**src/rtl/reflect_serializer.sv**
```systemverilog
// Byte serializer with in-stream full-width bit reflection of an N-byte value.
// Optional macro REFLECT_SERIALIZER_XOROUT_EN adds a per-byte XOR-out stage after reflection.
module reflect_serializer #(
  parameter int MAX_BYTES = 8,
  parameter int BW_W      = 3
) (
  input  logic                   clk,
  input  logic                   rst_n,
  input  logic                   in_valid,
  output logic                   in_ready,
  input  logic [8*MAX_BYTES-1:0] in_value,
  input  logic [BW_W-1:0]        in_bytewidth,
  input  logic                   in_reflect,
`ifdef REFLECT_SERIALIZER_XOROUT_EN
  input  logic [8*MAX_BYTES-1:0] in_xorout,
`endif
  output logic                   out_valid,
  input  logic                   out_ready,
  output logic [7:0]             out_byte,
  output logic                   out_last
);

  localparam int IDX_W = (MAX_BYTES > 1) ? $clog2(MAX_BYTES) : 1;
  localparam logic [IDX_W-1:0] LAST_IDX = IDX_W'(MAX_BYTES - 1);

  typedef enum logic {IDLE, SEND} state_e;

  state_e                 state_q, state_d;
  logic [8*MAX_BYTES-1:0] value_q, value_d;
  logic                   reflect_q, reflect_d;
  logic [IDX_W-1:0]       lastIdx_q, lastIdx_d;
  logic [IDX_W-1:0]       k_q, k_d;
`ifdef REFLECT_SERIALIZER_XOROUT_EN
  logic [8*MAX_BYTES-1:0] xorout_q, xorout_d;
`endif

  logic [IDX_W-1:0] selIdx;
  logic [7:0]       selByte;
  logic [7:0]       revByte;
  logic [7:0]       xorByte;
  logic [7:0]       sendByte;

  always_ff @(posedge clk or negedge rst_n) begin
    if (!rst_n) begin
      state_q   <= IDLE;
      value_q   <= '0;
      reflect_q <= 1'b0;
      lastIdx_q <= '0;
      k_q       <= '0;
`ifdef REFLECT_SERIALIZER_XOROUT_EN
      xorout_q  <= '0;
`endif
    end else begin
      state_q   <= state_d;
      value_q   <= value_d;
      reflect_q <= reflect_d;
      lastIdx_q <= lastIdx_d;
      k_q       <= k_d;
`ifdef REFLECT_SERIALIZER_XOROUT_EN
      xorout_q  <= xorout_d;
`endif
    end
  end

  // Reflected stream walks the captured window from its top byte down, each byte bit-reversed.
  always_comb begin
    selIdx  = reflect_q ? (lastIdx_q - k_q) : k_q;
    selByte = '0;
    xorByte = '0;
    for (int b = 0; b < MAX_BYTES; b++) begin
      if (IDX_W'(b) == selIdx) selByte = value_q[8*b +: 8];
`ifdef REFLECT_SERIALIZER_XOROUT_EN
      if (IDX_W'(b) == k_q) xorByte = xorout_q[8*b +: 8];
`endif
    end
    for (int i = 0; i < 8; i++) revByte[i] = selByte[7-i];
    sendByte = (reflect_q ? revByte : selByte) ^ xorByte;
  end

  always_comb begin
    state_d   = state_q;
    value_d   = value_q;
    reflect_d = reflect_q;
    lastIdx_d = lastIdx_q;
    k_d       = k_q;
`ifdef REFLECT_SERIALIZER_XOROUT_EN
    xorout_d  = xorout_q;
`endif
    in_ready  = 1'b0;
    out_valid = 1'b0;
    out_byte  = 8'h00;
    out_last  = 1'b0;

    unique case (state_q)
      IDLE: begin
        in_ready = 1'b1;
        if (in_valid) begin
          state_d   = SEND;
          value_d   = in_value;
          reflect_d = in_reflect;
          k_d       = '0;
`ifdef REFLECT_SERIALIZER_XOROUT_EN
          xorout_d  = in_xorout;
`endif
          // Oversized byte counts clamp to the full width.
          if (32'(in_bytewidth) >= 32'(MAX_BYTES - 1)) lastIdx_d = LAST_IDX;
          else                                         lastIdx_d = IDX_W'(in_bytewidth);
        end
      end
      SEND: begin
        out_valid = 1'b1;
        out_byte  = sendByte;
        out_last  = (k_q == lastIdx_q);
        if (out_ready) begin
          if (out_last) state_d = IDLE;
          else          k_d     = k_q + 1'b1;
        end
      end
      default: state_d = IDLE;
    endcase
  end

endmodule

```
**config.mk**
```make
export PLATFORM = asap7
export DESIGN_NAME = reflect_serializer
export DESIGN_NICKNAME = d
export VERILOG_FILES = /design/src/rtl/reflect_serializer.sv
export SDC_FILE = /design/constraint.sdc
export NUM_CORES = 1
export LEC_CHECK = 0
export BUFFER_PORTS_ARGS = -buffer_cell BUFx2_ASAP7_75t_R
export CAP_MARGIN = 40
export CORE_UTILIZATION = 45
export CORNER = TC
export DETAILED_ROUTE_END_ITERATION = 10
export GPL_TIMING_DRIVEN = 0
export PLACE_DENSITY = 0.76
export SLEW_MARGIN = 40
export SYNTH_ARGS = -nofsm -noshare
export SYNTH_HDL_FRONTEND = slang
export SYNTH_SLANG_ARGS = --single-unit
```
**constraint.sdc**
```tcl
# times in ps, capacitances in fF
create_clock -name clk -period 630 [get_ports clk]
set_input_delay 126 -clock clk [delete_from_list [all_inputs] [get_ports clk]]
set_output_delay 126 -clock clk [all_outputs]
set_load 0.5 [all_outputs]
```
**Word level (Yosys, flattened, before mapping)**

Cells that the tools add are included.

- Bits in registers: 72
- Latch bits: 0
- Memory bits (writable): 0
- Bits in read-only memories: 0
- Input port bits: 72
- Memories kept: 0

- $add $sub $neg: 2
- Multiply operators: 0
- Div/mod/pow operators: 0
- Order comparisons: 1
- Eq/ne operators: 11
- Shift-type cells: 0
- Multiplexer cells: 23
- Bitwise operators: 1
- Reductions and logical operators: 3

Operators with widths:

| cell | number |
|---|---|
| 8-bit two-way mux | 10 |
| 3-bit two-way mux | 5 |
| 3-bit == test, first input constant | 4 |
| 2-bit by 3-bit == test with 1-bit output, first input constant | 2 |
| 1-bit two-way mux | 6 |
| 2-bit inequality test, second input constant | 3 |
| 3-bit one-hot mux with 2 select lines | 1 |
| 3-bit by 1-bit adder with 3-bit output, second input constant | 1 |
| 1-bit by 3-bit == test with 1-bit output, first input constant | 1 |
| 3-bit == test | 1 |
| 3-bit greater-or-equal comparator, second input constant | 1 |
| 3-bit zero test | 1 |
| 3-bit AND reduction | 1 |
| 3-bit subtractor | 1 |
| 1-bit one-hot mux with 2 select lines | 1 |
| 2-bit AND reduction | 1 |
| 1-bit inverter | 1 |

**Depth between registers and ports, before layout**

Gate-level depths: netlist of the first run.

- Depth after elaboration: 13
- Mapped depth: 11
- Depth with buffers taken out: 9

**Least setup slack after synthesis of the first run**

No wires, ideal clock.

- Kind: register to output
- Start: reg k_q[0]
- End: out out_byte[1]
- Arrival: 373.7 ps
- Required time: 504.0 ps
- Setup slack: 130.3 ps
- Cell stages (with the launch flop): 12
- Buffers on the path: 2
- Cells stage by stage: DFFASRHQNx1 > BUFx3 > INVx1 > NAND2x1 > FAx1 > XOR2x2 > NOR3x2 > BUFx6f > OA211x2 > OA21x2 > OR4x1 > OA221x2

- Cells in the longest elaborated chain, start to end: 13

Ends and longest elaborated chain:

| item | RTL line | source |
|---|---|---|
| start, declared | 32 | `logic [IDX_W-1:0] k_q, k_d;` |
| start signal, assigned | 58 | `k_q <= k_d;` |
| 3-bit subtractor | 67 | `selIdx = reflect_q ? (lastIdx_q - k_q) : k_q;` |
| 3-bit two-way mux * | 67 |  |
| 3-bit zero test | 71 | `if (IDX_W'(b) == selIdx) selByte = value_q[8*b +: 8];` |
| 8-bit two-way mux (7 in a row) | 71 |  |
| 8-bit two-way mux * | 71 |  |
| 8-bit two-way mux * | 77 | `sendByte = (reflect_q ? revByte : selByte) ^ xorByte;` |
| 8-bit two-way mux * | 94 | `unique case (state_q)` |
| end, declared | 19 | `output logic [7:0] out_byte,` |

Mark *: on every way between the ends. The rest lies on a longest branch, timed or not.

**Worst setup path after layout of the first run**

Same ends and word-level chain as after synthesis.

==> results of run 1 <==
[flip-flops by register name, indices dropped and copies added, names as in the netlist]
| name | count |
|---|---|
| value_q | 64 |
| k_q | 3 |
| lastIdx_q | 3 |
| reflect_q | 1 |
| state_q | 1 |
[through the flow]
stage	worst slack [ps]	utilization [%]	hold slack [ps]
after CTS	16.1	55.9	69.4
after global placement	89.8	54.7	69.7
after detailed placement	86.6	54.7	69.5
final	16.9	56.6	58.5
after global routing	0.887	56.6	55.6
after floorplan	130	-	67.3
[Yosys cell counts, types with 4 or more instances]
master | count | area [um2]
DFFASRHQNx1 | 72 | 27.3
AO22x1 | 4 | 0.525
AO221x1 | 4 | 0.583
OA21x2 | 14 | 1.43
AND3x1 | 51 | 4.46
OR4x1 | 4 | 0.408
NAND2x1 | 9 | 0.787
AND4x1 | 16 | 1.63
OAI22x1 | 8 | 1.17
AND2x2 | 4 | 0.350
NOR2x1 | 20 | 1.75
INVx1 | 57 | 2.49
BUFx3 | 5 | 0.437
OR3x1 | 13 | 1.14
XOR2x2 | 4 | 0.642
BUFx2 | 26 | 1.90
OA221x2 | 8 | 1.87
OAI21x1 | 4 | 0.467
AO21x1 | 77 | 6.74
OA211x2 | 17 | 1.98
[power by group through the flow]
stage	logic, uW	clock network [uW]	registers (uW)
floorplan	457	0	269
global placement	551	0	272
detailed placement	557	0	273
CTS	560	89.6	269
global route	593	93.4	272
finish	569	89.0	269
[worst max-delay path by stage]
stage / startpoint / endpoint / cells after the start
floorplan: k_q[0] / out_byte[1] / 11
finish: k_q[0] / out_byte[1] / 12
CTS: k_q[0] / out_byte[4] / 12
detailed placement: k_q[0] / out_byte[4] / 12
global placement: k_q[0] / out_byte[5] / 12
global route: k_q[0] / out_byte[2] / 12
[cell families (layout without fill, tap and decap cells)]
logic type | count (synthesis) | count (layout) | share of synthesized area (%)
simple gates | 124 | 124 | 19.3
xor+xnor | 5 | 5 | 1.34
compound gates | 136 | 136 | 24.6
fa+ha+maj | 1 | 1 | 0.341
other cells | 1 | 72 | 0.0731
flops | 72 | 72 | 45.6
buf+inv | 91 | 188 | 8.69
[critical path: stages (launching register included)]
cell and delay [ps]:
DFFASRHQNx1 57, BUFx3 29, INVx1 16, NAND2x1 18, FAx1 21, XOR2x2 56
NOR3x2 33, BUFx6f 29, OA211x2 31, OA21x2 24, OR4x1 45, OA221x2 42
BUFx2 20
[per-layer routing]
metal	wire length (um)	vias up	global-route usage (%)
M1	-	1762	-
M2	479	2536	22.0
M3	639	365	17.3
M4	167	65	2.16
M5	75	0	3.95
M6	0	0	0
M7	0	-	0
[layout make-up]
class,count,area [um2]
inverter,57,2.49
tap,84,2.45
tie,72,3.15
buffer,34,2.71
fill,690,56.7
clock buffer,13,1.62
sequential,72,27.3
multi-input combinational,266,27.3
timing repair buffer,84,6.72
[timing repair]
item,in CTS,in global routing
gates resized for setup,0,0
endpoints found under the setup margin,0,6
setup buffers,0,1
==> impl_metrics.tcl, run 1 <==
set metrics [dict create \
    setup-violations-final 0 \
    tns_ps 0 \
    ant_nets 0 \
    drtPass1Iterations 4 \
    cts_inserted_buffers 9 \
    status "complete, no violations" \
    crit_required_ps 504 \
    p_comb_share_pct 61.4 \
    start_util_pct 45.9 \
    via_per_inst 6.93 \
    core_um2 130 \
    clk_latency_ps 62 \
    h-tree-depth 3 \
    fin_area_um2 73.8 \
    die_w_um 13.5 \
    seq_area_frac_synth_pct 45.6 \
    dieArea_um2 183 \
    finClkSkew_ps 3.34 \
    first_iter_violations 120 \
    path_clk_slew_ps 21 \
    finalHoldViolations 0 \
    synthArstFlopShare_pct 100 \
    clockPowerShare_pct 9.6 \
    layout_common_cells "106 x BUFx2, 77 x AO21x1, 72 x DFFASRHQNx1, 72 x TIEHIx1, 57 x INVx1" \
    netSwitchingFraction_pct 39.5 \
    p_leak_uw 0.0498 \
    synth_ff_type "DFFASRHQNx1" \
    hp-class "input port to async pin" \
    drt_wl_total_mm 1.36 \
    port_buffers 81 \
    final_common_cell "BUFx2" \
    finalCritPeriodShare_pct 97.3 \
    fmax_mhz 1630 \
    crit_path_start_kind "flop" \
    slew_violations 0 \
    die_y_um 13.5 \
    synth_cell_type_count 30 \
    power_density_nw_per_um2 12600 \
    worst_slew_pin_slew_ps 80.8 \
    fin_cells 682 \
    power_frac_seq_pct 29.0 \
    syn-cell-area_um2 59.9 \
    dp_hpwl_mm 1.05 \
    post-route-drc-count 0 \
    grt_overflow_total 0 \
    rsz0062_at_grt "false" \
    timing.final.crit_period_ps 613 \
    worstPathMaxFanout 10 \
    holdBufCountCts 0 \
    area_delta_synth_final_pct 23.2 \
    grt_pass1_wl_mm 2.10 \
    internal-power_uw 561 \
    finalNetCount 669 \
    grt_usage_pct 9.21 \
    cp.arrival_ps 487 \
    via_count 4728 \
    yosysWarnings 1 \
    maxSlewHeadroom_pct 74.8 \
    ctsLongestPathBuffers 2 \
    post_dp_cell_area_um2 71.4 \
    cap_violations 0 \
    grt_max_degree 73 \
    place_inst 666 \
    avgSynthCellArea_um2 0.139 \
    yosys_register_bits 72 \
    pin_count 83 \
    power.net_switching_uw 366 \
    cts_tree "done" \
    ir_drop_mv 2.97 \
    gp_congestion 0.658 \
    power.total_uw 927 \
    crit_type "flop to output port" \
    routedWlPerCell_um 2.00 \
    num_rows 42 \
    root_buffer "BUFx4" \
    first_global_vias 4344 \
    rrSetupSlack_ps 349 \
    drive_gt1_share_pct 30.8 \
    r2r-end "k_q[1]" \
    n_antenna_cell 0 \
    netlist_instances 430 \
    critPathCaptureType "output port" \
    r2r_start "k_q[1]" \
    cts_sinks 72 \
    rr_worst_depth 6 \
]
No activity file was read; power rests on OpenSTA's default activity.
==> run 2, diff against run 1 <==
--- a/config.mk
+++ b/config.mk
@@ -7,6 +7,7 @@
 export LEC_CHECK = 0
 export BUFFER_PORTS_ARGS = -buffer_cell BUFx2_ASAP7_75t_R
 export CAP_MARGIN = 40
+export CORE_ASPECT_RATIO = 1.5
 export CORE_UTILIZATION = 45
 export CORNER = TC
 export DETAILED_ROUTE_END_ITERATION = 10
==> run 2 against run 1 <==
Effect of this change:
- count of clock-buffer cells in the layout decreased by 3
- critical path depth is the same
- first-iteration DRC count down 6.7%
- non-clock buffer count rose by 3
- sequential share of layout area fell by 0.63 points
- power rose by 1.3%
- maximum frequency shrank 0.11%
- largest cell class unchanged
- die area rose by 0.51%
- clock skew rose by 0.57 ps
==> impl_metrics.tcl, run 2 (synthesis gave the netlist of run 1 again) <==
set metrics [dict create \
    clk_latency_ps 64 \
    rr_worst_depth 6 \
    grt_max_degree 26 \
    slew_violations 0 \
    core_um2 131 \
    h-tree-depth 3 \
    routedWlPerCell_um 1.96 \
    first_iter_violations 112 \
    r2r-end "k_q[1]" \
    die_w_um 11.4 \
    final_common_cell "BUFx2" \
    crit_type "flop to output port" \
    setup-violations-final 0 \
    pin_count 83 \
    power.total_uw 939 \
    wl_m3_um 759 \
    finClkSkew_ps 3.91 \
    die_y_um 16.1 \
    via_per_inst 6.63 \
    ir_drop_mv 4.23 \
    wl_m4_um 134 \
    via_count 4695 \
    p_leak_uw 0.0504 \
    finalCritPeriodShare_pct 97.4 \
    critPathCaptureType "output port" \
    finalNetCount 672 \
    crit_required_ps 504 \
    status "complete, no violations" \
    power_density_nw_per_um2 12500 \
    tns_ps 0 \
    layout_common_cells "106 x BUFx2, 77 x AO21x1, 72 x DFFASRHQNx1, 72 x TIEHIx1, 57 x INVx1" \
    start_util_pct 45.6 \
    first_global_vias 4663 \
    fin_area_um2 75.0 \
    wl_m2_um 407 \
    num_rows 52 \
    grt_overflow_total 0 \
    final_util_pct 57.2 \
    gp_congestion 0.654 \
    post-route-drc-count 0 \
    drive_gt1_share_pct 31.5 \
    cap_violations 0 \
    n_antenna_cell 0 \
    finalHoldViolations 0 \
    r2r_start "k_q[1]" \
    cts_sinks 72 \
    worst_slew_pin_slew_ps 81.2 \
    ctsLongestPathBuffers 2 \
    timing.final.crit_period_ps 614 \
    largest-register "value_q" \
    fmax_mhz 1630 \
    post_dp_cell_area_um2 72.8 \
    top_regs "value_q: 64 flops, k_q: 3 flops, lastIdx_q: 3 flops" \
    dieArea_um2 184 \
    worstPathMaxFanout 10 \
    ctsResizeCount 0 \
    drt_wl_total_mm 1.39 \
    root_buffer "BUFx4" \
    dp_hpwl_mm 1.12 \
    postCtsSetupBuffers 0 \
    cts_inserted_buffers 9 \
    largest_reg_flops 64 \
    cp.arrival_ps 488 \
    drtPass1Iterations 4 \
    path_clk_slew_ps 26 \
    area_delta_synth_final_pct 25.3 \
    grt_usage_pct 9.34 \
    rsz0062_at_grt "false" \
    ant_nets 0 \
    grt_pass1_wl_mm 2.19 \
    maxSlewHeadroom_pct 74.6 \
    cts_tree "done" \
    port_buffers 81 \
    rrSetupSlack_ps 345 \
    holdBufCountCts 0 \
    crit_path_start_kind "flop" \
    hp-class "input port to async pin" \
]
==> run 2: changes by cell type in the layout (fill, tap and decap cells not counted) <==
cell,before,now
BUFx8,4,0
BUFx3,5,8
INVx5,0,3
BUFx10,0,2
BUFx4,10,9
CKINVDCx5p33,0,1
INVx3,0,1
INVx6,0,1
==> run 2: worst max-delay path by stage <==
stage / cells after the start / slack (ps) / start / to
3_5_place_dp: 12 / 89 / k_q[0] / out_byte[0]
4_1_cts: 12 / 13 / k_q[0] / out_byte[3]
6_report: 12 / 16 / k_q[0] / out_byte[5]
2_1_floorplan: 11 / 130 / k_q[0] / out_byte[1]
5_1_grt: 12 / 0.7 / k_q[0] / out_byte[6]
3_3_place_gp: 12 / 95 / k_q[0] / out_byte[5]
==> run 2: per-layer routing <==
layer	part of all wire [%]	track usage, %	vias up
M1	-	-	1771
M2	29	17.5	2504
M3	55	20.9	338
M4	9.7	2.35	82
M5	6.3	4.57	0
M6	0	0	0
M7	0	0	-
==> run 2: cell type report <==
| class | count | area, um2 |
|---|---|---|
| Clock inverter | 6 | 0.816 |
| Tap cell | 104 | 3.03 |
| Inverter | 57 | 2.49 |
| Sequential cell | 72 | 27.3 |
| Multi-Input combinational cell | 266 | 27.3 |
| Buffer | 34 | 2.71 |
| Clock buffer | 10 | 1.12 |
| Tie cell | 72 | 3.15 |
| Timing Repair Buffer | 87 | 7.09 |
| Fill cell | 724 | 56.1 |
==> run 2: power breakdown <==
group | switching [uW] | leakage, uW | internal [uW]
registers | 35.4 | 0.0123 | 233
clock network | 55.1 | 0.00214 | 38.3
logic | 291 | 0.0359 | 286
==> run 2: through the flow <==
stage          hold slack, ps  setup slack (ps)  instances
2_1_floorplan            67.3               130        501
3_3_place_gp             69.0              94.9        686
3_5_place_dp             69.7              88.6        689
4_1_cts                  51.5              13.1        705
5_1_grt                  48.7             0.693        708
6_report                 51.8              16.2        708
==> run 2: worst max-delay path, stage by stage (launching register included) <==
cell,delay (ps)
DFFASRHQNx1,58
BUFx3,28
INVx1,16
NAND2x1,19
FAx1,22
XOR2x2,49
OA21x2,39
BUFx4f,27
OA211x2,33
OA21x2,25
OR4x1,44
OA221x2,41
BUFx2,20
==> run 3, diff against run 2 <==
--- a/config.mk
+++ b/config.mk
@@ -5,6 +5,7 @@
 export SDC_FILE = /design/constraint.sdc
 export NUM_CORES = 1
 export LEC_CHECK = 0
+export ABC_AREA = 1
 export BUFFER_PORTS_ARGS = -buffer_cell BUFx2_ASAP7_75t_R
 export CAP_MARGIN = 40
 export CORE_ASPECT_RATIO = 1.5
==> run 3 against run 2 <==
Effect of this change:
- sequential share of layout area is 0.099 points higher
- cell area is 0.27% lower
- critical path type unchanged
- flip-flop and latch count stayed put
- via count is 12% lower
- power is 2.5% lower
- combinational power is 11% lower
- count of clock-buffer cells in the layout is 3 higher
==> impl_metrics.tcl, run 3 <==
set metrics [dict create \
    rsz0062_at_grt "false" \
    syn-cell-area_um2 59.9 \
    synth_ff_type "DFFASRHQNx1" \
    root_buffer "BUFx4" \
    yosys.area.top_type "DFFASRHQNx1" \
    num_rows 52 \
    slew_violations 0 \
    use_m3_pct 17.4 \
    grt_busiest_layer "M3" \
    fmax_mhz 1640 \
    die_y_um 16.1 \
    yosysTopAreaCellShare_pct 45.6 \
    die_w_um 11.4 \
    final_common_cell "NOR2x1" \
    synth_cell_type_count 25 \
    ys_top_cells_by_count "168 x NOR2x1, 72 x DFFASRHQNx1, 69 x AO21x1, 27 x OAI21x1, 22 x NAND2x1" \
    worst_slew_pin_slew_ps 98.6 \
    grt_pass1_wl_mm 1.93 \
    layout_common_cells "168 x NOR2x1, 97 x BUFx2, 72 x DFFASRHQNx1, 72 x TIEHIx1, 69 x AO21x1" \
    grt_overflow_total 0 \
    routedWlPerCell_um 1.71 \
    first_iter_violations 70 \
    critPathCaptureType "output port" \
    worstPathMaxFanout 8 \
    largest_reg_flops 64 \
    start_util_pct 45.7 \
    cts_sinks 72 \
    cp.arrival_ps 482 \
    core_um2 131 \
    synthArstFlopShare_pct 100 \
    r2r_start "k_q[1]" \
    drt_wl_total_mm 1.20 \
    power.total_uw 916 \
    top_regs "value_q: 64 flops, k_q: 3 flops, lastIdx_q: 3 flops" \
    status "complete, no violations" \
    drive_gt1_share_pct 22.7 \
    area_delta_synth_final_pct 24.9 \
    ir_drop_mv 3.24 \
    p_leak_uw 0.0483 \
    finalCritPeriodShare_pct 96.6 \
    largest-register "value_q" \
    r2r-end "k_q[2]" \
    crit_required_ps 504 \
    ctsResizeCount 0 \
    crit_path_start_kind "flop" \
    post-route-drc-count 0 \
    synthTopCellsByArea "DFFASRHQNx1 46%, NOR2x1 25%, AO21x1 10%" \
    h-tree-depth 3 \
    ant_nets 0 \
    maxSlewHeadroom_pct 69.2 \
    finalNetCount 664 \
    avgSynthCellArea_um2 0.142 \
    dieArea_um2 184 \
    gp_congestion 0.573 \
    rrSetupSlack_ps 371 \
    timing.final.crit_period_ps 608 \
    n_antenna_cell 0 \
    crit_type "flop to output port" \
    via_count 4122 \
    finClkSkew_ps 3.80 \
    ctsLongestPathBuffers 2 \
    drtPass1Iterations 3 \
    grt_usage_pct 8.16 \
    pin_count 83 \
    grt_use_m2_pct 16.6 \
    finalHoldViolations 0 \
    clk_latency_ps 62 \
    cts_inserted_buffers 9 \
    seq_area_frac_synth_pct 45.6 \
    rr_worst_depth 5 \
    grt_use_m4_pct 2.22 \
    synthMostInstantiatedCell "NOR2x1" \
    cap_violations 0 \
    path_clk_slew_ps 23 \
    port_buffers 82 \
    grt_max_degree 73 \
    yosysWarnings 1 \
    dp_hpwl_um 955 \
    power_density_nw_per_um2 12200 \
    yosys_register_bits 72 \
    setup-violations-final 0 \
    first_global_vias 4135 \
    via_per_inst 5.89 \
    hp-class "input port to async pin" \
    netlist_instances 422 \
    tns_ps 0 \
    cts_tree "done" \
    hold_ws_ps 61.1 \
]
[run 3: how the worst max path moves through the flow]
stage / startpoint / endpoint
floorplan: k_q[0] / out_byte[0]
global placement: k_q[0] / out_byte[2]
finish: k_q[0] / out_byte[5]
global route: k_q[0] / out_byte[5]
detailed placement: k_q[0] / out_byte[7]
CTS: k_q[0] / out_byte[7]
[run 3: per-layer routing]
metal | part of all wire [%] | wire length (um)
M2 | 34 | 410
M3 | 53 | 634
M4 | 7.5 | 90
M5 | 5.4 | 65
M6 | 0 | 0
M7 | 0 | 0
[run 3: cells by family after synthesis]
family	after synthesis	share of synthesized area, %
DFF	72	45.6
adders and majority gates	1	0.341
buffers and inverters	30	4.24
other	1	0.0730
and+or+nand+nor	199	29.4
AOI/OAI and AO/OA	113	18.7
xor gates and xnor gates	6	1.68
[run 3: cell type report]
type | count | area (um2)
Fill cell | 716 | 56.3
Multi-Input combinational cell | 319 | 30.0
Sequential cell | 72 | 27.3
Timing Repair Buffer | 87 | 6.97
Tie cell | 72 | 3.15
Tap cell | 104 | 3.03
Buffer | 20 | 2.01
Clock buffer | 13 | 1.55
Inverter | 10 | 0.525
Clock inverter | 3 | 0.277
[run 3: what timing repair did]
action	CTS	global route
setup buffers	0	3
hold buffers	0	0
setup endpoints to repair	0	8
endpoints found under the hold margin	0	0
[run 3: power by group]
part	internal, uW	switching, uW	total (uW)
Sequential	236	68.2	304
Clock	46.9	48.7	95.6
Combinational	233	284	516
Total	515	401	916
[run 3: worst max-delay path: stages (launching register included)]
cell and delay, ps:
DFFASRHQNx1 61, BUFx6f 24, INVx1 17, NAND2x1 20, FAx1 56, INVx1 16
OAI21x1 25, INVx2 16, AOI21x1 23, OAI21x1 43, NOR2x1 24, NOR2x1 17
NAND2x1 20, OAI21x1 15, AOI21x1 15, BUFx2 21
[run 3: stage by stage]
step / cells / instance area [um2] / setup slack, ps / utilization (%)
after CTS: 695 / 73.9 / 17.8 / 56.3
after global placement: 679 / 72.0 / 94.8 / 54.9
after global routing: 700 / 74.8 / 2.14 / 57.0
after detailed placement: 679 / 72.0 / 89.1 / 54.9
final: 700 / 74.8 / 21.5 / 57.0
after floorplan: 493 / 63.0 / 147 / -
